==> config.mk <==
export PLATFORM = ihp-sg13g2
export DESIGN_NAME = tcs3200_color_classifier
export DESIGN_NICKNAME = d
export VERILOG_FILES = /design/src/rtl/tcs3200_pkg.sv /design/src/rtl/cs_edge_sync.sv /design/src/rtl/tcs3200_color_classifier.sv
export SDC_FILE = /design/constraint.sdc
export NUM_CORES = 1
export LEC_CHECK = 0
export BUFFER_PORTS_ARGS = -buffer_cell sg13g2_buf_1
export CORE_ASPECT_RATIO = 2
export CORE_MARGIN = 30
export CORE_UTILIZATION = 45
export CTS_BUF_LIST = sg13g2_buf_8
export DETAILED_ROUTE_END_ITERATION = 10
export HOLD_SLACK_MARGIN = 0.15
export PLACE_DENSITY = 0.68
export SETUP_SLACK_MARGIN = 0.2
export SLEW_MARGIN = 20
export SYNTH_ARGS = -nofsm -noshare
export SYNTH_HDL_FRONTEND = slang
export SYNTH_SLANG_ARGS = --single-unit
==> constraint.sdc <==
create_clock -name clk_1MHz -period 2.11 [get_ports clk_1MHz]
set_input_delay 0.1055 -clock clk_1MHz [delete_from_list [all_inputs] [get_ports clk_1MHz]]
set_output_delay 0.1055 -clock clk_1MHz [all_outputs]
set_load 0.01 [all_outputs]
==> src/rtl/tcs3200_pkg.sv <==
// rtl/tcs3200_pkg.sv - shared filter/colour encodings and FSM state type for the TCS3200 classifier
package tcs3200_pkg;

  typedef enum logic [2:0] {
    ST_IDLE,
    ST_MEAS_G,
    ST_MEAS_R,
    ST_MEAS_B,
    ST_DECIDE
  } state_t;

  // S2S3 photodiode select
  localparam logic [1:0] FILT_RED   = 2'b00;
  localparam logic [1:0] FILT_BLUE  = 2'b01;
  localparam logic [1:0] FILT_CLEAR = 2'b10;
  localparam logic [1:0] FILT_GREEN = 2'b11;

  // Classification result
  localparam logic [1:0] COLOR_NONE  = 2'd0;
  localparam logic [1:0] COLOR_RED   = 2'd1;
  localparam logic [1:0] COLOR_GREEN = 2'd2;
  localparam logic [1:0] COLOR_BLUE  = 2'd3;

  // Filter the sensor must be looking through in each state
  function automatic logic [1:0] filter_for(input state_t s);
    case (s)
      ST_MEAS_G: filter_for = FILT_GREEN;
      ST_MEAS_R: filter_for = FILT_RED;
      ST_MEAS_B: filter_for = FILT_BLUE;
      default:   filter_for = FILT_CLEAR;
    endcase
  endfunction

endpackage

==> src/rtl/cs_edge_sync.sv <==
// rtl/cs_edge_sync.sv - two-flop synchroniser and registered rising-edge detector for cs_out
module cs_edge_sync (
  input  logic clk_i,
  input  logic rst_ni,
  input  logic cs_i,
  output logic rise_o
);

  logic s1_q, s2_q, s3_q, rise_q;

  // Synchronise the async input, then flag a 0->1 transition one flop later
  always_ff @(posedge clk_i) begin
    if (!rst_ni) begin
      s1_q   <= 1'b0;
      s2_q   <= 1'b0;
      s3_q   <= 1'b0;
      rise_q <= 1'b0;
    end else begin
      s1_q   <= cs_i;
      s2_q   <= s1_q;
      s3_q   <= s2_q;
      rise_q <= s2_q & ~s3_q;
    end
  end

  assign rise_o = rise_q;

endmodule

==> src/rtl/tcs3200_color_classifier.sv <==
// rtl/tcs3200_color_classifier.sv - sequences G/R/B filter phases, counts cs_out edges and classifies colour
module tcs3200_color_classifier #(
  parameter int PHASE_CYCLES  = 500,
  parameter int WINDOW_CYCLES = 100,
  parameter int CNT_W         = 8,
  parameter int MIN_COUNT     = 2
) (
  input  logic             clk_1MHz,
  input  logic             rst_n,
  input  logic             cs_out,
  input  logic             start,
  input  logic             continuous,
  output logic [1:0]       filter,
  output logic [1:0]       color,
  output logic [CNT_W-1:0] red_count,
  output logic [CNT_W-1:0] green_count,
  output logic [CNT_W-1:0] blue_count,
  output logic             valid,
  output logic             busy,
  output logic             overflow
);

  import tcs3200_pkg::*;

  localparam int PH_W = (PHASE_CYCLES > 1) ? $clog2(PHASE_CYCLES) : 1;
  localparam logic [PH_W-1:0]  PH_LAST   = PH_W'(PHASE_CYCLES - 1);
  localparam logic [PH_W-1:0]  WIN_START = PH_W'(PHASE_CYCLES - WINDOW_CYCLES);
  localparam logic [CNT_W-1:0] CNT_MAX   = {CNT_W{1'b1}};

  state_t           state_q, state_d;
  logic [PH_W-1:0]  phase_q, phase_d;
  logic [CNT_W-1:0] cnt_q, cnt_d;
  logic             sat_q, sat_d;
  logic [CNT_W-1:0] r_q, r_d, g_q, g_d, b_q, b_d;
  logic [1:0]       color_q, color_d;
  logic [CNT_W-1:0] rc_q, rc_d, gc_q, gc_d, bc_q, bc_d;
  logic             ovf_q, ovf_d;
  logic             valid_q, valid_d;

  logic             rise;
  logic [CNT_W-1:0] cnt_next;
  logic             sat_hit;
  logic [1:0]       win_color;
  logic [CNT_W-1:0] win_max;

  cs_edge_sync u_sync (
    .clk_i  (clk_1MHz),
    .rst_ni (rst_n),
    .cs_i   (cs_out),
    .rise_o (rise)
  );

  // Window counter next value: only edges late in the phase count, saturating at all-ones
  always_comb begin
    cnt_next = cnt_q;
    sat_hit  = 1'b0;
    if (rise && (phase_q >= WIN_START)) begin
      if (cnt_q == CNT_MAX) begin
        sat_hit = 1'b1;
      end else begin
        cnt_next = cnt_q + CNT_W'(1);
      end
    end
  end

  // Winner selection: strongest channel, ties favour red, then green
  always_comb begin
    win_color = COLOR_RED;
    win_max   = r_q;
    if ((r_q >= g_q) && (r_q >= b_q)) begin
      win_color = COLOR_RED;
      win_max   = r_q;
    end else if (g_q >= b_q) begin
      win_color = COLOR_GREEN;
      win_max   = g_q;
    end else begin
      win_color = COLOR_BLUE;
      win_max   = b_q;
    end
    if (int'(win_max) < MIN_COUNT) begin
      win_color = COLOR_NONE;
    end
  end

  // Sequencer next-state, phase timing, channel latching and result update
  always_comb begin
    state_d = state_q;
    phase_d = phase_q;
    cnt_d   = cnt_q;
    sat_d   = sat_q;
    r_d     = r_q;
    g_d     = g_q;
    b_d     = b_q;
    color_d = color_q;
    rc_d    = rc_q;
    gc_d    = gc_q;
    bc_d    = bc_q;
    ovf_d   = ovf_q;
    valid_d = 1'b0;

    case (state_q)
      ST_IDLE: begin
        phase_d = '0;
        cnt_d   = '0;
        if (start) begin
          state_d = ST_MEAS_G;
          sat_d   = 1'b0;
        end
      end
      ST_MEAS_G, ST_MEAS_R, ST_MEAS_B: begin
        sat_d = sat_q | sat_hit;
        if (phase_q == PH_LAST) begin
          phase_d = '0;
          cnt_d   = '0;
          case (state_q)
            ST_MEAS_G: begin g_d = cnt_next; state_d = ST_MEAS_R;  end
            ST_MEAS_R: begin r_d = cnt_next; state_d = ST_MEAS_B;  end
            default:   begin b_d = cnt_next; state_d = ST_DECIDE;  end
          endcase
        end else begin
          phase_d = phase_q + PH_W'(1);
          cnt_d   = cnt_next;
        end
      end
      ST_DECIDE: begin
        color_d = win_color;
        rc_d    = r_q;
        gc_d    = g_q;
        bc_d    = b_q;
        ovf_d   = sat_q;
        valid_d = 1'b1;
        phase_d = '0;
        cnt_d   = '0;
        if (continuous) begin
          state_d = ST_MEAS_G;
          sat_d   = 1'b0;
        end else begin
          state_d = ST_IDLE;
        end
      end
      default: begin
        state_d = ST_IDLE;
      end
    endcase
  end

  // State and datapath registers with synchronous active-low reset
  always_ff @(posedge clk_1MHz) begin
    if (!rst_n) begin
      state_q <= ST_IDLE;
      phase_q <= '0;
      cnt_q   <= '0;
      sat_q   <= 1'b0;
      r_q     <= '0;
      g_q     <= '0;
      b_q     <= '0;
      color_q <= COLOR_NONE;
      rc_q    <= '0;
      gc_q    <= '0;
      bc_q    <= '0;
      ovf_q   <= 1'b0;
      valid_q <= 1'b0;
    end else begin
      state_q <= state_d;
      phase_q <= phase_d;
      cnt_q   <= cnt_d;
      sat_q   <= sat_d;
      r_q     <= r_d;
      g_q     <= g_d;
      b_q     <= b_d;
      color_q <= color_d;
      rc_q    <= rc_d;
      gc_q    <= gc_d;
      bc_q    <= bc_d;
      ovf_q   <= ovf_d;
      valid_q <= valid_d;
    end
  end

  assign filter      = filter_for(state_q);
  assign busy        = (state_q != ST_IDLE);
  assign color       = color_q;
  assign red_count   = rc_q;
  assign green_count = gc_q;
  assign blue_count  = bc_q;
  assign overflow    = ovf_q;
  assign valid       = valid_q;

endmodule

==> ihp-sg13g2_excerpts/config.mk <==
# From ihp-sg13g2/config.mk (excerpt)
# The design's config.mk overrides what is set with ?=.
export DONT_USE_CELLS += \
sg13g2_lgcp_1 \
sg13g2_sighold \
sg13g2_slgcp_1 \
sg13g2_dfrbp_2
export IO_PLACER_V ?= Metal2
export IO_PLACER_H ?= Metal3
export CORE_MARGIN ?= 17.5
export PLACE_DENSITY ?= 0.65
export MIN_ROUTING_LAYER    ?= Metal2
export MAX_ROUTING_LAYER    ?= Metal5
==> ihp-sg13g2_excerpts/tech.lef <==
# From ihp-sg13g2/lef/sg13g2_tech.lef (excerpt)
LAYER Metal1
  TYPE ROUTING ;
  DIRECTION HORIZONTAL ;
  PITCH 0.42 ;
  WIDTH 0.16 ;
END Metal1
LAYER Metal2
  TYPE ROUTING ;
  DIRECTION VERTICAL ;
  PITCH 0.48 ;
  WIDTH 0.20 ;
END Metal2
LAYER Metal3
  TYPE ROUTING ;
  DIRECTION HORIZONTAL ;
  PITCH 0.42 ;
  WIDTH 0.20 ;
END Metal3
LAYER Metal4
  TYPE ROUTING ;
  DIRECTION VERTICAL ;
  PITCH 0.48 ;
  WIDTH 0.20 ;
END Metal4
LAYER Metal5
  TYPE ROUTING ;
  DIRECTION HORIZONTAL ;
  PITCH 0.42 ;
  WIDTH 0.20 ;
END Metal5
# From ihp-sg13g2/lef/sg13g2_stdcell.lef (excerpt)
SITE CoreSite
  CLASS CORE ;
  SIZE 0.48 BY 3.78 ;
END CoreSite
==> ihp-sg13g2_excerpts/setRC.tcl <==
# From ihp-sg13g2/setRC.tcl (excerpt)
# Resistance in kohm and capacitance in pF, per um of wire. Final timing uses extracted values instead.
set_layer_rc -layer Metal2 -resistance 2.53519E-03 -capacitance 1.69121E-04
set_layer_rc -layer Metal3 -resistance 1.54329E-03 -capacitance 1.82832E-04
set_layer_rc -layer Metal4 -resistance 6.31424E-04 -capacitance 1.66454E-04
set_layer_rc -layer Metal5 -resistance 6.84051E-04 -capacitance 8.57431E-05
set_wire_rc -signal -resistance 2.07259E-03 -capacitance 1.73072E-04
set_wire_rc -clock -resistance 2.48603E-03 -capacitance 1.44812E-04
==> ihp-sg13g2_excerpts/cells.lib <==
/* Excerpt of the cell library that the flow read, with its values unchanged. Cells: for some kinds
   of gate, the type with the most instances after synthesis of the first run. Some cells of the
   worst setup path after synthesis of the first run are included. Some of that path's arcs have
   their delay table, with only the index points near the path's slews and loads. Where several
   tables fit an arc's edges, the slowest sets its delay; tables that set no delay on this path are
   left out. Everything else is left out. */
/* ihp-sg13g2/lib/sg13g2_stdcell_typ_1p20V_25C.lib */
library (sg13g2_stdcell_typ_1p20V_25C) {
  delay_model : table_lookup;
  capacitive_load_unit (1,pf);
  leakage_power_unit : "1pW";
  time_unit : "1ns";
  voltage_unit : "1V";
  nom_temperature : 25;
  nom_voltage : 1.2;
  operating_conditions (sg13g2_stdcell_typ_1p20V_25C) {
    process : 1;
    temperature : 25;
    voltage : 1.2;
  }
  lu_table_template (TIMING_DELAY_7x7ds1) {
    variable_1 : input_net_transition;
    variable_2 : total_output_net_capacitance;
  }
  cell (sg13g2_a21oi_1) {
    area : 9.072;
    cell_leakage_power : 114.477;
    pin (Y) {
      direction : "output";
      function : "!((A1*A2)+B1)";
      max_capacitance : 0.3;
    }
    pin (A1) {
      direction : "input";
      capacitance : 0.00301392;
    }
    pin (A2) {
      direction : "input";
      capacitance : 0.00304949;
    }
    pin (B1) {
      direction : "input";
      capacitance : 0.00287829;
    }
  }
  cell (sg13g2_a21oi_2) {
    area : 14.5152;
    pin (Y) {
      direction : "output";
      function : "!((A1*A2)+B1)";
      max_capacitance : 0.6;
      timing () {
        related_pin : "B1";
        timing_sense : negative_unate;
        timing_type : combinational;
        when : "(A1 * !A2)";
        cell_rise (TIMING_DELAY_7x7ds1) {
          index_1 ("0.0186, 0.0966, 0.174");
          index_2 ("0.001, 0.0468");
          values ( \
            "0.0401992, 0.177198", \
            "0.0660543, 0.212434", \
            "0.0811689, 0.246335" \
          );
        }
      }
    }
    pin (A1) {
      direction : "input";
      capacitance : 0.00581304;
    }
    pin (A2) {
      direction : "input";
      capacitance : 0.00608028;
    }
    pin (B1) {
      direction : "input";
      capacitance : 0.00564011;
    }
  }
  cell (sg13g2_and2_1) {
    area : 9.072;
    cell_leakage_power : 137.61;
    pin (X) {
      direction : "output";
      function : "(A*B)";
      max_capacitance : 0.3;
    }
    pin (A) {
      direction : "input";
      capacitance : 0.00254256;
    }
    pin (B) {
      direction : "input";
      capacitance : 0.00253612;
    }
  }
  cell (sg13g2_and3_1) {
    area : 12.7008;
    pin (X) {
      direction : "output";
      function : "(A*B*C)";
      max_capacitance : 0.3;
      timing () {
        related_pin : "C";
        timing_sense : positive_unate;
        timing_type : combinational;
        cell_rise (TIMING_DELAY_7x7ds1) {
          index_1 ("0.0186, 0.0966");
          index_2 ("0.001, 0.0234");
          values ( \
            "0.102966, 0.178324", \
            "0.132, 0.208011" \
          );
        }
      }
    }
    pin (A) {
      direction : "input";
      capacitance : 0.00253572;
    }
    pin (B) {
      direction : "input";
      capacitance : 0.00251441;
    }
    pin (C) {
      direction : "input";
      capacitance : 0.00252248;
    }
  }
  cell (sg13g2_dfrbpq_1) {
    area : 48.9888;
    cell_leakage_power : 510.516;
    pin (Q) {
      direction : "output";
      function : "IQ";
      max_capacitance : 0.3;
    }
    pin (CLK) {
      direction : "input";
      capacitance : 0.00276968;
    }
    pin (D) {
      direction : "input";
      capacitance : 0.00141962;
    }
    pin (RESET_B) {
      direction : "input";
      capacitance : 0.00508666;
    }
    ff (IQ,IQN) {
      clear : "RESET_B'";
      clocked_on : "CLK";
      next_state : "D";
    }
  }
  cell (sg13g2_mux2_1) {
    area : 18.144;
    pin (X) {
      direction : "output";
      function : "(!S*A0)+(S*A1)";
      max_capacitance : 0.3;
      timing () {
        related_pin : "A0";
        timing_sense : positive_unate;
        timing_type : combinational;
        cell_rise (TIMING_DELAY_7x7ds1) {
          index_1 ("0.0186, 0.0966, 0.174");
          index_2 ("0.001, 0.0234, 0.039");
          values ( \
            "0.0777625, 0.147273, 0.190965", \
            "0.112718, 0.182556, 0.226343", \
            "0.136505, 0.207222, 0.25115" \
          );
        }
      }
    }
    pin (A0) {
      direction : "input";
      capacitance : 0.00278055;
    }
    pin (A1) {
      direction : "input";
      capacitance : 0.00288461;
    }
    pin (S) {
      direction : "input";
      capacitance : 0.00505031;
    }
  }
  cell (sg13g2_nand2_1) {
    area : 7.2576;
    cell_leakage_power : 81.2456;
    pin (Y) {
      direction : "output";
      function : "!(A*B)";
      max_capacitance : 0.3;
    }
    pin (A) {
      direction : "input";
      capacitance : 0.00288593;
    }
    pin (B) {
      direction : "input";
      capacitance : 0.00297812;
    }
  }
  cell (sg13g2_nor2_1) {
    area : 7.2576;
    cell_leakage_power : 82.9235;
    pin (Y) {
      direction : "output";
      function : "!(A+B)";
      max_capacitance : 0.3;
      timing () {
        related_pin : "B";
        timing_sense : negative_unate;
        timing_type : combinational;
        cell_rise (TIMING_DELAY_7x7ds1) {
          index_1 ("0.0186, 0.0966");
          index_2 ("0.001, 0.0234, 0.039");
          values ( \
            "0.0354437, 0.167884, 0.257977", \
            "0.0583183, 0.203188, 0.293381" \
          );
        }
      }
    }
    pin (A) {
      direction : "input";
      capacitance : 0.00304068;
    }
    pin (B) {
      direction : "input";
      capacitance : 0.00291906;
    }
  }
}
# [After elaboration in Yosys (flattened, before gate mapping)]
# Index checks and enable logic that the tools add are counted.
[word_totals] word_cells=74 regBits=77 out_inout_bits=31
[classes] eq_ne=9 magnitude_cmp=5 reduce_logical=14 n_addsub=2 n_bitwise=4 mux=23
[ops] cell="$mux 8" n=5
[ops] cell="$ge 8x8->1" n=3
[ops] cell="$pmux 9 s2" n=1
[ops] cell="$pmux 8 s2" n=1
[ops] cell="$reduce_and 3->1" n=4
[ops] cell="$add 9x1->9 const B" n=1
[ops] cell="$eq 9x9->1 const B" n=1
[ops] cell="$ge 9x9->1 const B" n=1
[ops] cell="$mux 9" n=1
[ops] cell="$pmux 3 s3" n=1
[ops] cell="$add 8x1->8 const B" n=1
[ops] cell="$eq 8x8->1 const B" n=1
[ops] cell="$lt 8x2->1 const B" n=1
[ops] cell="$mux 1" n=7
[ops] cell="$eq 3x2->1 const B" n=2
[ops] cell="$mux 3" n=2
[ops] cell="$ne 2x2->1 const B" n=3
[ops] cell="$pmux 2 s3" n=1
[ops] cell="$pmux 3 s2" n=1
[ops] cell="$reduce_bool 3->1" n=2
[ops] cell="$mux 2" n=2
[ops] cell="$reduce_or 2->1" n=2
[ops] cell="$eq 3x1->1 const B" n=1
[ops] cell="$eq 3x3->1 const B" n=1
[ops] cell="9 further kinds" n=11

# [Longest topological paths before layout]
# Gate-level depths: netlist of the first run.
[logic_depth] word_depth=5 mapped_depth=9 mapped_depth_nobuf=9

# [Hierarchy]
# A second synthesis of the first run with hierarchy kept.
[hier_totals] hier_cells=483 hier_area_um2=7507.5
[by_module_without_submodules] mod="tcs3200_color_classifier" cells_per_inst=474 area_each_um2=7262.6 seq_area_each_um2=3576.2 instances=1
[by_module_without_submodules] mod="cs_edge_sync" cells_per_inst=9 area_each_um2=244.9 seq_area_each_um2=196.0 instances=1

# [Least setup slack after synthesis of the first run]
# No wires, ideal clock.
[synth_timing] path_kind="flip-flop to flip-flop" startpoint="reg phase_q[8]" endpoint="reg r_q[6]" setup_ns=0.117 slack_ns=0.852 required_time_ns=1.993 path_buffers=0 path_stages_with_launch=10 arrival_ns=1.142 path_cell_list="dfrbpq_1 > nand3_1 > nor2_1 > and2_2 > and4_1 > and3_1 > nor2_1 > a21oi_2 > mux2_1 > and2_1"
[synth_via] elab_chain_len=3
[synth_lines] element="from (decl)" line_no="tcs3200_color_classifier.sv:31" text="logic [PH_W-1:0] phase_q, phase_d;"
[synth_lines] element="from (signal assigned)" line_no="tcs3200_color_classifier.sv:165" text="phase_q <= phase_d;"
[synth_lines] element="$ge 9x9->1" line_no="tcs3200_color_classifier.sv:57" text="if (rise && (phase_q >= WIN_START)) begin"
[synth_lines] element="$logic_and 1x1->1" line_no="tcs3200_color_classifier.sv:57"
[synth_lines] element="$mux 8" line_no="tcs3200_color_classifier.sv:57"
[synth_lines] element="to (signal assigned)" line_no="tcs3200_color_classifier.sv:168" text="r_q <= r_d;"
[synth_lines] element="to (decl)" line_no="tcs3200_color_classifier.sv:34" text="logic [CNT_W-1:0] r_q, r_d, g_q, g_d, b_q, b_d;"
# Several ways; a longest one is shown, not always the timed one.
# A chain may end at the register's enable or synchronous reset.

# [Worst setup path after layout of the first run]
[layout_timing] startpoint="reg phase_q[5]" endpoint="reg b_q[4]"
[layout_via] elab_chain_len=3
[layout_lines] element="$ge 9x9->1" line_no="tcs3200_color_classifier.sv:57"
[layout_lines] element="$logic_and 1x1->1" line_no="tcs3200_color_classifier.sv:57"
[layout_lines] element="$mux 8" line_no="tcs3200_color_classifier.sv:57"
[layout_lines] element="to (signal assigned)" line_no="tcs3200_color_classifier.sv:156" text="b_q <= '0;"
[layout_lines] element="to (signal assigned)" line_no="tcs3200_color_classifier.sv:170" text="b_q <= b_d;"
[layout_lines] element="to (decl)" line_no="tcs3200_color_classifier.sv:34"
# Several ways; a longest one is shown, not always the timed one.

# [The excerpt's cells in the synthesized netlist of the first run]
[synth_cells_by_type] cell="dfrbpq_1" n=77 area_um2=3772.1
[synth_cells_by_type] cell="nand2_1" n=67 area_um2=486.3
[synth_cells_by_type] cell="nor2_1" n=46 area_um2=333.8
[synth_cells_by_type] cell="a21oi_1" n=42 area_um2=381.0
[synth_cells_by_type] cell="and2_1" n=21 area_um2=190.5
[synth_cells_by_type] cell="mux2_1" n=17 area_um2=308.4
[synth_cells_by_type] cell="a21oi_2" n=1 area_um2=14.5
[synth_cells_by_type] cell="and3_1" n=1 area_um2=12.7
[synth_cells_by_type] cell="types not in the excerpt (23)" n=167 area_um2=1583.4
[synth_cells_by_type] cell="total" n=439 area_um2=7082.9

# [Worst setup path after synthesis of the first run, arc by arc]
# No wires, ideal clock.
[synth_launch] path_kind="flip-flop to flip-flop" launch_clock_arrival_ns=0.0000
[synth_arcs] cell="dfrbpq_1" pins="CLK -> Q" edge_in_out="rise -> rise" in_slew_ns=0.0000 output_load_pF=0.0118 arc_delay_ns=0.1788
[synth_arcs] cell="nand3_1" pins="B -> Y" edge_in_out="rise -> fall" in_slew_ns=0.0586 output_load_pF=0.0028 arc_delay_ns=0.0782
[synth_arcs] cell="nor2_1" pins="B -> Y" edge_in_out="fall -> rise" in_slew_ns=0.0554 output_load_pF=0.0056 arc_delay_ns=0.0747
[synth_arcs] cell="and2_2" pins="B -> X" edge_in_out="rise -> rise" in_slew_ns=0.0708 output_load_pF=0.0170 arc_delay_ns=0.1362
[synth_arcs] cell="and4_1" pins="D -> X" edge_in_out="rise -> rise" in_slew_ns=0.0530 output_load_pF=0.0133 arc_delay_ns=0.1977
[synth_arcs] cell="and3_1" pins="C -> X" edge_in_out="rise -> rise" in_slew_ns=0.0786 output_load_pF=0.0118 arc_delay_ns=0.1620
[synth_arcs] cell="nor2_1" pins="B -> Y" edge_in_out="rise -> fall" in_slew_ns=0.0666 output_load_pF=0.0055 arc_delay_ns=0.0485
[synth_arcs] cell="a21oi_2" pins="B1 -> Y" edge_in_out="fall -> rise" in_slew_ns=0.0396 output_load_pF=0.0116 arc_delay_ns=0.0793
[synth_arcs] cell="mux2_1" pins="A0 -> X" edge_in_out="rise -> rise" in_slew_ns=0.0762 output_load_pF=0.0026 arc_delay_ns=0.1085
[synth_arcs] cell="and2_1" pins="B -> X" edge_in_out="rise -> rise" in_slew_ns=0.0329 output_load_pF=0.0014 arc_delay_ns=0.0778
[synth_path_end] arrival_ns=1.1415 required_time_ns=1.9930 slack_ns=0.8515

==> results.tsv, run 1 <==
stage	metric	value	unit
outcome	status	finished, violations left	
outcome	failing checks	fanout limit	
power	Max VDD drop	0.00369	V
yosys	count leader, synth	dfrbpq_1	
routing	DR WL Metal4	655	um
worst_setup_path	reg2reg path depth	6	
floorplan	n_taps	0	
sta	Period Utilization, post-route	80.6	%
final_layout	Filler cells	907	
yosys	largest area contributor in the netlist	dfrbpq_1	
yosys	Mean Syn Cell Area	16.1	um2
routing	Total Routed Length	13.1	mm
worst_setup_path	CP cell instances	nand4_1 -> nor4_2 -> nand3_1 -> buf_1 -> and2_1 -> nor3_1	
global_routing	Total GRT Usage	5.33	%
yosys	synth top area cells	dfrbpq_1 53%, nand2_1 6.9%, a21oi_1 5.4%, nor2_1 4.7%, mux2_1 4.4%	
worst_setup_path	Crit. End Element	flop	
sta	setup TNS	0	ps
clock_network	TritonCTS clock tree	done	
routing	DRC viols	0	
floorplan	die area	35300	um2
floorplan	# IOs	36	
place	PortBufs	35	
routing	routed wl Metal3	4.75	mm
global_routing	pin count of the biggest net entering global routing	17	
worst_setup_path	slowest stage cell, crit path	nand3_1	
routing	drt via density	5.70	
sta	Clock Skews	4.57	ps
global_routing	total gr overflow	0	
global_routing	initial antenna violation count	0	
clock_network	Num CTS Buffers	17	
worst_setup_path	largest stage delay on the critical path	480	ps
routing	DRT iter0 DRCs	209	
yosys	post-synth cell types	31	
sta	final-report setup violation count	0	
routing	ANT nets after route	0	
hold_path	hold depth	1	
clock_network	Worst-path clk slew	30	ps
routing	average routed wire per standard cell	22.8	um
clock_network	clock sink total	77	
floorplan	Die Wd	149	um
clock_network	Root Buffer	buf_8	
place	DP HPWL	10.6	mm
routing	Metal2 WL	7.74	mm
sta	final hold vios	0	
sta	Max Slew Vio Count	0	
final_layout	Area Growth Syn to Fin	18.3	%
global_routing	vias in the first global route	3173	
floorplan	CORE AREA	15400	um2
routing	DR pass1 iterations	4	
yosys	Seq/Total Area, Yosys	53.3	%
worst_setup_path	CP Max Fanout	8	
final_layout	nets	581	
sta	top achievable clock speed	0.588	GHz
worst_setup_path	Critical Path Source Type	flop	
floorplan	starting density of the core	46.1	%
yosys	Gate Count Post-Synth	439	
floorplan	Cell Rows	46	
yosys	most frequent cells after synthesis	77 x dfrbpq_1, 67 x nand2_1, 46 x nor2_1	
yosys	number of synthesized register bits	77	
sta	min Tclk post-route	1700	ps
final_layout	share of cells above drive strength 1	3.64	%
clock_network	H-tree lvl count	4	
clock_network	clock buffer depth	2	
final_layout	# diodes	0	
sta	RSZ-0062 raised after global routing	false	
sta	Slew Limit Headroom	81.6	%
worst_setup_path	Critical Path RT	2210	ps
floorplan	die height	237	um
clock_network	worst skew pair latency	230	ps
global_routing	first-pass GRT wire length	20.6	mm
job	max-cap viol count	0	
place	Final Wtd Congestion	0.494	
worst_setup_path	Worst Path Class, Setup	flop to flop	
yosys	Synthesis Warnings	1	
sta	max-fanout violation count	1	
power	Pwr Density	359	nW/um2
yosys	top cell type's share of synthesized area	53.3	%
power	Leak Pwr	459	nW
worst_setup_path	CP arrival	1800	ps
hold_path	Hold/Removal Path Class	flop to flop	
routing	Vias	3290	
sta	worst hold slack	233	ps
yosys	Main synth FF type	dfrbpq_1	
sta	transition time of the tightest slew-check pin	461	ps
yosys	Post-Syn Area	7080	um2
-- final timing paths --
kind | start | endpoint | slack (ps)
setup / recovery | phase_q[5] | b_q[4] | 410
hold / removal | u_sync.s3_q | u_sync.rise_o | 230
setup reg to reg | phase_q[5] | b_q[4] | 410
hold reg to reg | u_sync.s3_q | u_sync.rise_o | 230
-- worst max-delay path: cells and delay by family, from the launching register on --
kind	cells	cell delay [ps]
and+or+nand+nor	5	1160
DFF	1	240
buffers and inverters	1	190
-- placed cells by master, fill, tap and decap left out --
cell / synthesis / final
or3_1: 1 / 1
and2_1: 21 / 21
nor3_1: 13 / 13
xor2_1: 2 / 2
and2_2: 1 / 1
tiehi: 1 / 77
nand2b_1: 17 / 17
nand3_1: 10 / 10
mux2_1: 17 / 17
a22oi_1: 15 / 15
nand3b_1: 2 / 2
a21oi_1: 42 / 42
nor2b_1: 19 / 19
dlygate4sd3_1: 0 / 3
xnor2_1: 4 / 4
nand4_1: 5 / 5
inv_1: 18 / 21
a21o_1: 3 / 3
nor2_1: 46 / 46
nor4_2: 1 / 1
and3_1: 1 / 1
buf_4: 1 / 1
dfrbpq_1: 77 / 77
nand2_1: 67 / 67
nor4_1: 5 / 5
or2_1: 1 / 1
buf_1: 15 / 58
a21oi_2: 1 / 1
buf_8: 0 / 17
a221oi_1: 6 / 6
o21ai_1: 21 / 21
and4_1: 2 / 2
-- metrics by stage --
step | cell area, um2 | setup slack, ps | cells | power [W] | util (%)
6_report | 8380 | 409 | 577 | 0.00301 | 54.5
5_1_grt | 8380 | 254 | 577 | 0.00309 | 54.5
4_1_cts | 8380 | 424 | 577 | 0.00303 | 54.5
3_5_place_dp | 7910 | 441 | 554 | 0.00206 | 51.5
3_3_place_gp | 7910 | 497 | 554 | 0.00206 | 51.5
2_1_floorplan | 7640 | 852 | 515 | 0.00204 | -
-- cell type report --
class                      count  area, um2  area share (%)
clock buffer                  17        401            4.79
sequential                    77       3770            45.0
multi-input combinational    323       3050            36.4
inverter                      18       98.0            1.17
timing repair buffer          62        484            5.78
clock inverter                 3       16.3           0.195
tie                           77        559            6.67
-- cell families after synthesis --
logic type      Yosys count  share of synthesized area [%]
simple gates            212                           25.1
compound gates           88                           12.3
flops                    77                           53.3
buf+inv                  38                           3.64
mux                      17                           4.35
xor+xnor                  6                           1.23
other cells               1                          0.102
-- report_power, final --
part,switching [W],internal (W)
Clock,0.000370,0.000589
Sequential,0.00000306,0.00198
Combinational,0.0000451,0.0000176
-- flip-flops by register name (all words and copies together) (netlist names), 2 cells and up --
register	flops
b_q	8
blue_count	8
cnt_q	8
color	2
g_q	8
green_count	8
phase_q	9
r_q	8
red_count	8
state_q	3
-- per-layer routing --
layer | share of wire (%) | up-vias | GRT usage [%]
Metal1 | - | 1756 | -
Metal4 | 5.0 | 0 | 0.168
Metal5 | 0 | - | 0
Metal3 | 36 | 85 | 6.80
Metal2 | 59 | 1449 | 15.3
-- timing repair --
action,in CTS,in global routing
resized for setup,0,0
setup buffers,0,0
hold buffers,3,0
hold endpoints to repair,3,0
No activity file was read; power rests on OpenSTA's default activity.
==> run 2, diff against run 1 <==
==> constraint.sdc (replaced) <==
create_clock -name clk_1MHz -period 1.7 [get_ports clk_1MHz]
set_input_delay 0.085 -clock clk_1MHz [delete_from_list [all_inputs] [get_ports clk_1MHz]]
set_output_delay 0.085 -clock clk_1MHz [all_outputs]
set_load 0.01 [all_outputs]
==> run 2 against run 1 <==
The run still ends with fanout limit unresolved. Highest routed layer unchanged. Fmax increased by 21%. Utilization increased by 0.78 points. Register-to-register slack got worse by 110 ps. Sequential power increased by 24%. Largest cell class unchanged. Global-route usage increased by 0.15 points. Flip-flop and latch count unchanged. Via count increased by 2.5%. Non-clock buffer count increased by 15.
==> results.tsv, run 2 (synthesis results as in run 1) <==
stage	metric	value	unit	change
outcome	status	finished, violations left		
outcome	failing checks	fanout limit		
global_routing	first-pass GRT wire length	21.1	mm	+2.4%
worst_setup_path	CP arrival	1520	ps	-280 ps
clock_network	clock buffer depth	2		unchanged
clock_network	H-tree lvl count	4		unchanged
place	Final Wtd Congestion	0.496		+0.53%
worst_setup_path	Worst path most repeated cell	nor2_1		
power	Max VDD drop	0.00458	V	+24%
floorplan	starting density of the core	46.1	%	unchanged
routing	DRT iter0 DRCs	209		unchanged
sta	final-report setup violation count	0		unchanged
place	DP HPWL	10.9	mm	+3.6%
floorplan	Cell Rows	46		unchanged
global_routing	total gr overflow	0		unchanged
final_layout	area occupied by multi-input gates	3060	um2	+0.60%
final_layout	Area Growth Syn to Fin	20.0	%	
routing	average routed wire per standard cell	23.0	um	+0.85%
routing	ANT nets after route	0		unchanged
floorplan	# IOs	36		unchanged
routing	Total Routed Length	13.6	mm	+3.5%
final_layout	# diodes	0		unchanged
final_layout	max reg flops	9		unchanged
worst_setup_path	Critical Path Source Type	flop		
sta	Max Slew Vio Count	0		unchanged
clock_network	clock sink total	77		unchanged
clock_network	Worst-path clk slew	30	ps	about the same
sta	setup TNS	0	ps	unchanged
routing	drt via density	5.70		about the same
floorplan	n_taps	0		unchanged
sta	Slew Limit Headroom	88.6	%	+7.0 points
final_layout	Biggest register	phase_q		
worst_setup_path	Worst Path Class, Setup	flop to flop		
floorplan	Die Wd	149	um	unchanged
final_layout	post-route cell area	8500	um2	+1.4%
clock_network	Num CTS Buffers	17		unchanged
sta	Period Utilization, post-route	82.7	%	+2.1 points
sta	Clock Skews	6.34	ps	+1.78 ps
floorplan	die height	237	um	unchanged
sta	max-fanout violation count	1		unchanged
worst_setup_path	largest stage delay on the critical path	210	ps	-270 ps
floorplan	die area	35300	um2	unchanged
routing	DR pass1 iterations	4		unchanged
global_routing	Total GRT Usage	5.47	%	+0.15 points
final_layout	share of cells above drive strength 1	5.41	%	+1.8 points
hold_path	Hold/Removal Path Class	primary input to flop		
routing	DRC viols	0		unchanged
place	PortBufs	35		unchanged
power	Pwr Density	440	nW/um2	+23%
worst_setup_path	slowest stage cell, crit path	dfrbpq_1		
global_routing	initial antenna violation count	0		unchanged
global_routing	pin count of the biggest net entering global routing	17		unchanged
routing	Vias	3373		+2.5%
clock_network	TritonCTS clock tree	done		
worst_setup_path	CP Max Fanout	4		-4
clock_network	Root Buffer	buf_8		
job	max-cap viol count	0		unchanged
global_routing	vias in the first global route	3236		+2.0%
clock_network	worst skew pair latency	230	ps	about the same
worst_setup_path	CP cell instances	nand3_1 -> nor2_1 -> and2_2 -> and4_1 -> and3_2 -> nor2_1 -> a21oi_2 -> mux2_1 -> and2_1		
power	Leak Pwr	456	nW	-0.78%
final_layout	commonest cells after routing, fill and taps aside	77 x tiehi, 74 x dfrbpq_1, 72 x buf_1		
sta	RSZ-0062 raised after global routing	true		
final_layout	commonest non-fill, non-tap cell in the layout	tiehi		
worst_setup_path	Crit. End Element	flop		
final_layout	register cell area after layout	3780	um2	+0.14%
sta	top achievable clock speed	0.711	GHz	+21%
sta	transition time of the tightest slew-check pin	286	ps	-174 ps
final_layout	nets	596		+2.6%
floorplan	CORE AREA	15400	um2	unchanged
final_layout	Filler cells	889		-2.0%
worst_setup_path	Critical Path RT	1820	ps	-390 ps
sta	final hold vios	0		unchanged
sta	min Tclk post-route	1410	ps	-295 ps
place	Post-DP Area	7980	um2	+0.83%
-- run 2: path summary, 6_finish.rpt --
check,from,endpoint,slack [ps],cells after the start
worst max-delay path,phase_q[8],g_q[6],290,9
worst min-delay path,rst_n,cnt_q[0],160,3
worst max register to register,phase_q[8],g_q[6],290,9
worst min register to register,u_sync.s3_q,u_sync.rise_o,230,1
-- run 2: power breakdown --
group	internal, W	switching, W
logic	0.0000201	0.0000567
registers	0.00246	0.00000356
clock network	0.000732	0.000466
total	0.00321	0.000526
-- run 2: through the flow --
stage / util [%] / cells / setup WS (ps) / total power [W] / hold slack [ps]
after floorplan: - / 515 / 442 / 0.00254 / 176
after global placement: 51.9 / 564 / 206 / 0.00256 / 222
after detailed placement: 51.9 / 564 / 167 / 0.00256 / 224
after CTS: 54.9 / 587 / 236 / 0.00377 / 154
after global routing: 55.3 / 592 / 172 / 0.00385 / 164
final: 55.3 / 592 / 294 / 0.00374 / 157
-- run 2: worst max-delay path: cells and delay by family (launching register included) --
| kind | cells | cell delay (ps) |
|---|---|---|
| AND/OR/NAND/NOR | 7 | 840 |
| multiplexers | 1 | 130 |
| AO/OA/AOI/OAI | 1 | 100 |
| flip-flops | 1 | 210 |
-- run 2: area by class of cell --
class	instances	share of cell area (%)
clock inverter	3	0.192
sequential	77	44.5
multi-input combinational	323	36.1
clock buffer	17	4.72
inverter	18	1.15
timing repair buffer	77	6.83
tie	77	6.58
-- run 2: what timing repair did --
action	CTS	global route
hold buffers	1	0
cloned	0	0
hold endpoints to repair	1	0
setup buffers	2	5
pin swaps	1	5
setup endpoints to repair	6	14
resized for setup	0	12
-- run 2: per-layer routing --
layer | vias to the layer above | routed length [um] | global-route usage [%] | share of wire [%]
Metal1 | 1787 | - | - | -
Metal2 | 1465 | 7880 | 15.5 | 58
Metal3 | 121 | 4800 | 7.02 | 35
Metal4 | 0 | 918 | 0.388 | 6.8
Metal5 | - | 0 | 0 | 0
==> run 3, diff against run 2 <==
==> constraint.sdc (replaced) <==
create_clock -name clk_1MHz -period 1.5 [get_ports clk_1MHz]
set_input_delay 0.075 -clock clk_1MHz [delete_from_list [all_inputs] [get_ports clk_1MHz]]
set_output_delay 0.075 -clock clk_1MHz [all_outputs]
set_load 0.01 [all_outputs]
==> run 3 against run 2 <==
The run still ends with fanout limit unresolved. Flip-flop and latch count stayed put. Sequential power rose by 13%. Clock power rose by 13%. Hold slack improved by 71 ps. Die area is the same. Critical path depth unchanged. Global-route usage increased by 0.43 points. Via count is 7.3% higher. Sequential share of layout area fell by 2.2 points. Final cell count increased by 6.3%. First-iteration DRC count increased by 17%. Largest cell class unchanged. Largest power group unchanged. Highest routed layer is now Metal5.
==> results.tsv, run 3 (synthesis results as in run 1) <==
stage	metric	value	unit	change
outcome	status	finished, violations left		
outcome	failing checks	fanout limit		
power	cell-internal power	0.00364	W	+13%
final_layout	Biggest register	phase_q		
worst_setup_path	Critical Path RT	1610	ps	-210 ps
hold_path	hold depth	1		-2
sta	Slew Limit Headroom	90.5	%	+1.9 points
power	Seq pwr share	65.8	%	about the same
routing	DR pass1 iterations	4		unchanged
global_routing	total gr overflow	0		unchanged
final_layout	nets	633		+6.2%
final_layout	Area Growth Syn to Fin	27.2	%	
final_layout	share of cells above drive strength 1	14.5	%	+9.1 points
final_layout	max reg flops	9		unchanged
global_routing	initial antenna violation count	0		unchanged
power	Logic pwr share	2.2	%	about the same
floorplan	n_taps	0		unchanged
floorplan	die height	237	um	unchanged
sta	post-route worst setup slack	157	ps	-137 ps
place	DP HPWL	11.3	mm	+3.4%
power	Max VDD drop	0.00575	V	+26%
routing	average routed wire per standard cell	23.6	um	+2.6%
worst_setup_path	family with the most delay on the worst path	simple AND/OR/NAND/NOR gates		
power	Net Sw Power	0.000604	W	+15%
routing	DRC viols	0		unchanged
sta	RSZ-0062 raised after global routing	true		
power	power share of the clock group	32.0	%	about the same
global_routing	pin count of the biggest net entering global routing	17		unchanged
power	switch share	14.2	%	+0.14 points
clock_network	TritonCTS clock tree	done		
clock_network	Root Buffer	buf_8		
routing	Vias	3619		+7.3%
final_layout	commonest non-fill, non-tap cell in the layout	buf_1		
sta	setup TNS	0	ps	unchanged
sta	min Tclk post-route	1340	ps	-62.5 ps
final_layout	commonest cells after routing, fill and taps aside	94 x buf_1, 77 x tiehi, 65 x nand2_1		
floorplan	CORE AREA	15400	um2	unchanged
worst_setup_path	slowest stage cell, crit path	dfrbpq_2		
clock_network	H-tree lvl count	4		unchanged
worst_setup_path	Worst Path Class, Setup	flop to flop		
sta	Period Utilization, post-route	89.5	%	+6.9 points
worst_setup_path	CP arrival	1450	ps	-70 ps
floorplan	Die Wd	149	um	unchanged
global_routing	Total GRT Usage	5.90	%	+0.43 points
clock_network	Num CTS Buffers	17		unchanged
final_layout	Filler cells	865		-2.7%
clock_network	Worst-path clk slew	30	ps	about the same
floorplan	starting density of the core	46.1	%	unchanged
final_layout	# diodes	0		unchanged
worst_setup_path	CP cell instances	nand3_1 -> nor2_2 -> and2_2 -> and4_2 -> and3_2 -> nor2_2 -> a21oi_2 -> mux2_1 -> and2_1		
worst_setup_path	reg2reg path depth	9		unchanged
global_routing	first-pass GRT wire length	22.8	mm	+8.1%
worst_setup_path	r2r setup slk	160	ps	-140 ps
clock_network	clock sink total	77		unchanged
place	Setup WS pre-CTS	50.8	ps	-117 ps
worst_setup_path	Buf+Inv Stages, Crit Path	0		unchanged
place	Final Wtd Congestion	0.495		-0.24%
worst_setup_path	Crit. End Element	flop		
global_routing	vias in the first global route	3324		+2.7%
hold_path	Worst Hold Launch	u_sync.s3_q		
routing	drt via density	5.75		+0.98%
routing	Total Routed Length	14.8	mm	+9.0%
place	PortBufs	35		unchanged
clock_network	clock buffer depth	2		unchanged
floorplan	die area	35300	um2	unchanged
power	Leak Pwr	433	nW	-4.9%
power	Pwr Density	472	nW/um2	+7.2%
sta	Max Slew Vio Count	0		unchanged
worst_setup_path	Critical Path Source Type	flop		
final_layout	register cell area after layout	3800	um2	+0.72%
sta	final hold vios	0		unchanged
worst_setup_path	Worst path most repeated cell	nor2_2		
hold_path	Hold/Removal Path Class	flop to flop		
sta	Clock Skews	4.53	ps	-1.81 ps
worst_setup_path	Crit Reg-Reg Endpoint	b_q[6]		
final_layout	area occupied by multi-input gates	3200	um2	+4.4%
sta	top achievable clock speed	0.744	GHz	+4.7%
worst_setup_path	CP Max Fanout	4		unchanged
floorplan	Cell Rows	46		unchanged
floorplan	# IOs	36		unchanged
clock_network	worst skew pair latency	230	ps	about the same
worst_setup_path	largest stage delay on the critical path	190	ps	-20 ps
sta	max-fanout violation count	1		unchanged
routing	ANT nets after route	0		unchanged
worst_setup_path	FF-to-FF Start	phase_q[7]		
job	max-cap viol count	0		unchanged
routing	DRT iter0 DRCs	244		+17%
sta	transition time of the tightest slew-check pin	239	ps	-47.8 ps
sta	final-report setup violation count	0		unchanged
hold_path	Hold Path Sink	u_sync.rise_o		
==> run 3: how the worst max path moves through the flow <==
stage | start | to | slack (ps) | depth (start not counted)
floorplan | phase_q[8] | r_q[6] | 240 | 9
detailed placement | b_q[0] | color[1] | 50 | 9
global placement | b_q[1] | color[1] | 70 | 9
CTS | b_q[0] | color[1] | 170 | 9
global route | b_q[1] | color[0] | 60 | 9
finish | phase_q[7] | b_q[6] | 160 | 9
==> run 3: routing by layer <==
metal / wire length [um] / GRT usage (%) / up-vias
Metal1: - / - / 1860
Metal2: 8540 / 17.7 / 1610
Metal3: 5080 / 7.14 / 146
Metal4: 1200 / 0 / 3
Metal5: 7 / 0 / -
==> run 3: layout make-up <==
| class | instances | share of cell area, % |
|---|---|---|
| Sequential cell | 77 | 42.2 |
| Multi-Input combinational cell | 323 | 35.5 |
| Timing Repair Buffer | 114 | 10.3 |
| Tie cell | 77 | 6.20 |
| Clock buffer | 17 | 4.45 |
| Inverter | 18 | 1.09 |
| Clock inverter | 3 | 0.181 |
==> run 3: power groups by stage <==
stage / sequential (W) / combinational (W) / clock, W
after floorplan: 0.00282 / 0.0000603 / 0
after global placement: 0.00282 / 0.0000826 / 0
after detailed placement: 0.00282 / 0.0000831 / 0
after CTS: 0.00279 / 0.0000867 / 0.00139
after global routing: 0.00279 / 0.000108 / 0.00147
final: 0.00279 / 0.0000936 / 0.00136
==> run 3: worst reg2reg max path, stage by stage (launching register included) <==
cell and delay [ps]:
dfrbpq_2 190, nand3_1 90, nor2_2 80, and2_2 130
and4_2 190, and3_2 180, nor2_2 50, a21oi_2 110
mux2_1 130, and2_1 90
==> run 3: stage by stage <==
stage	util [%]	cell area (um2)	total power, W	cells	hold slack [ps]
floorplan	-	7640	0.00288	515	166
global placement	52.2	8010	0.00290	568	224
detailed placement	52.2	8010	0.00290	568	228
CTS	56.9	8740	0.00427	617	235
global route	58.6	9010	0.00437	629	245
finish	58.6	9010	0.00425	629	228
==> run 3: repair_timing <==
action,in CTS,in global routing
hold buffers,2,0
hold endpoints to repair,2,0
setup buffers,27,12
resized for setup,26,44
pin swaps,18,23
endpoints found under the setup margin,36,62
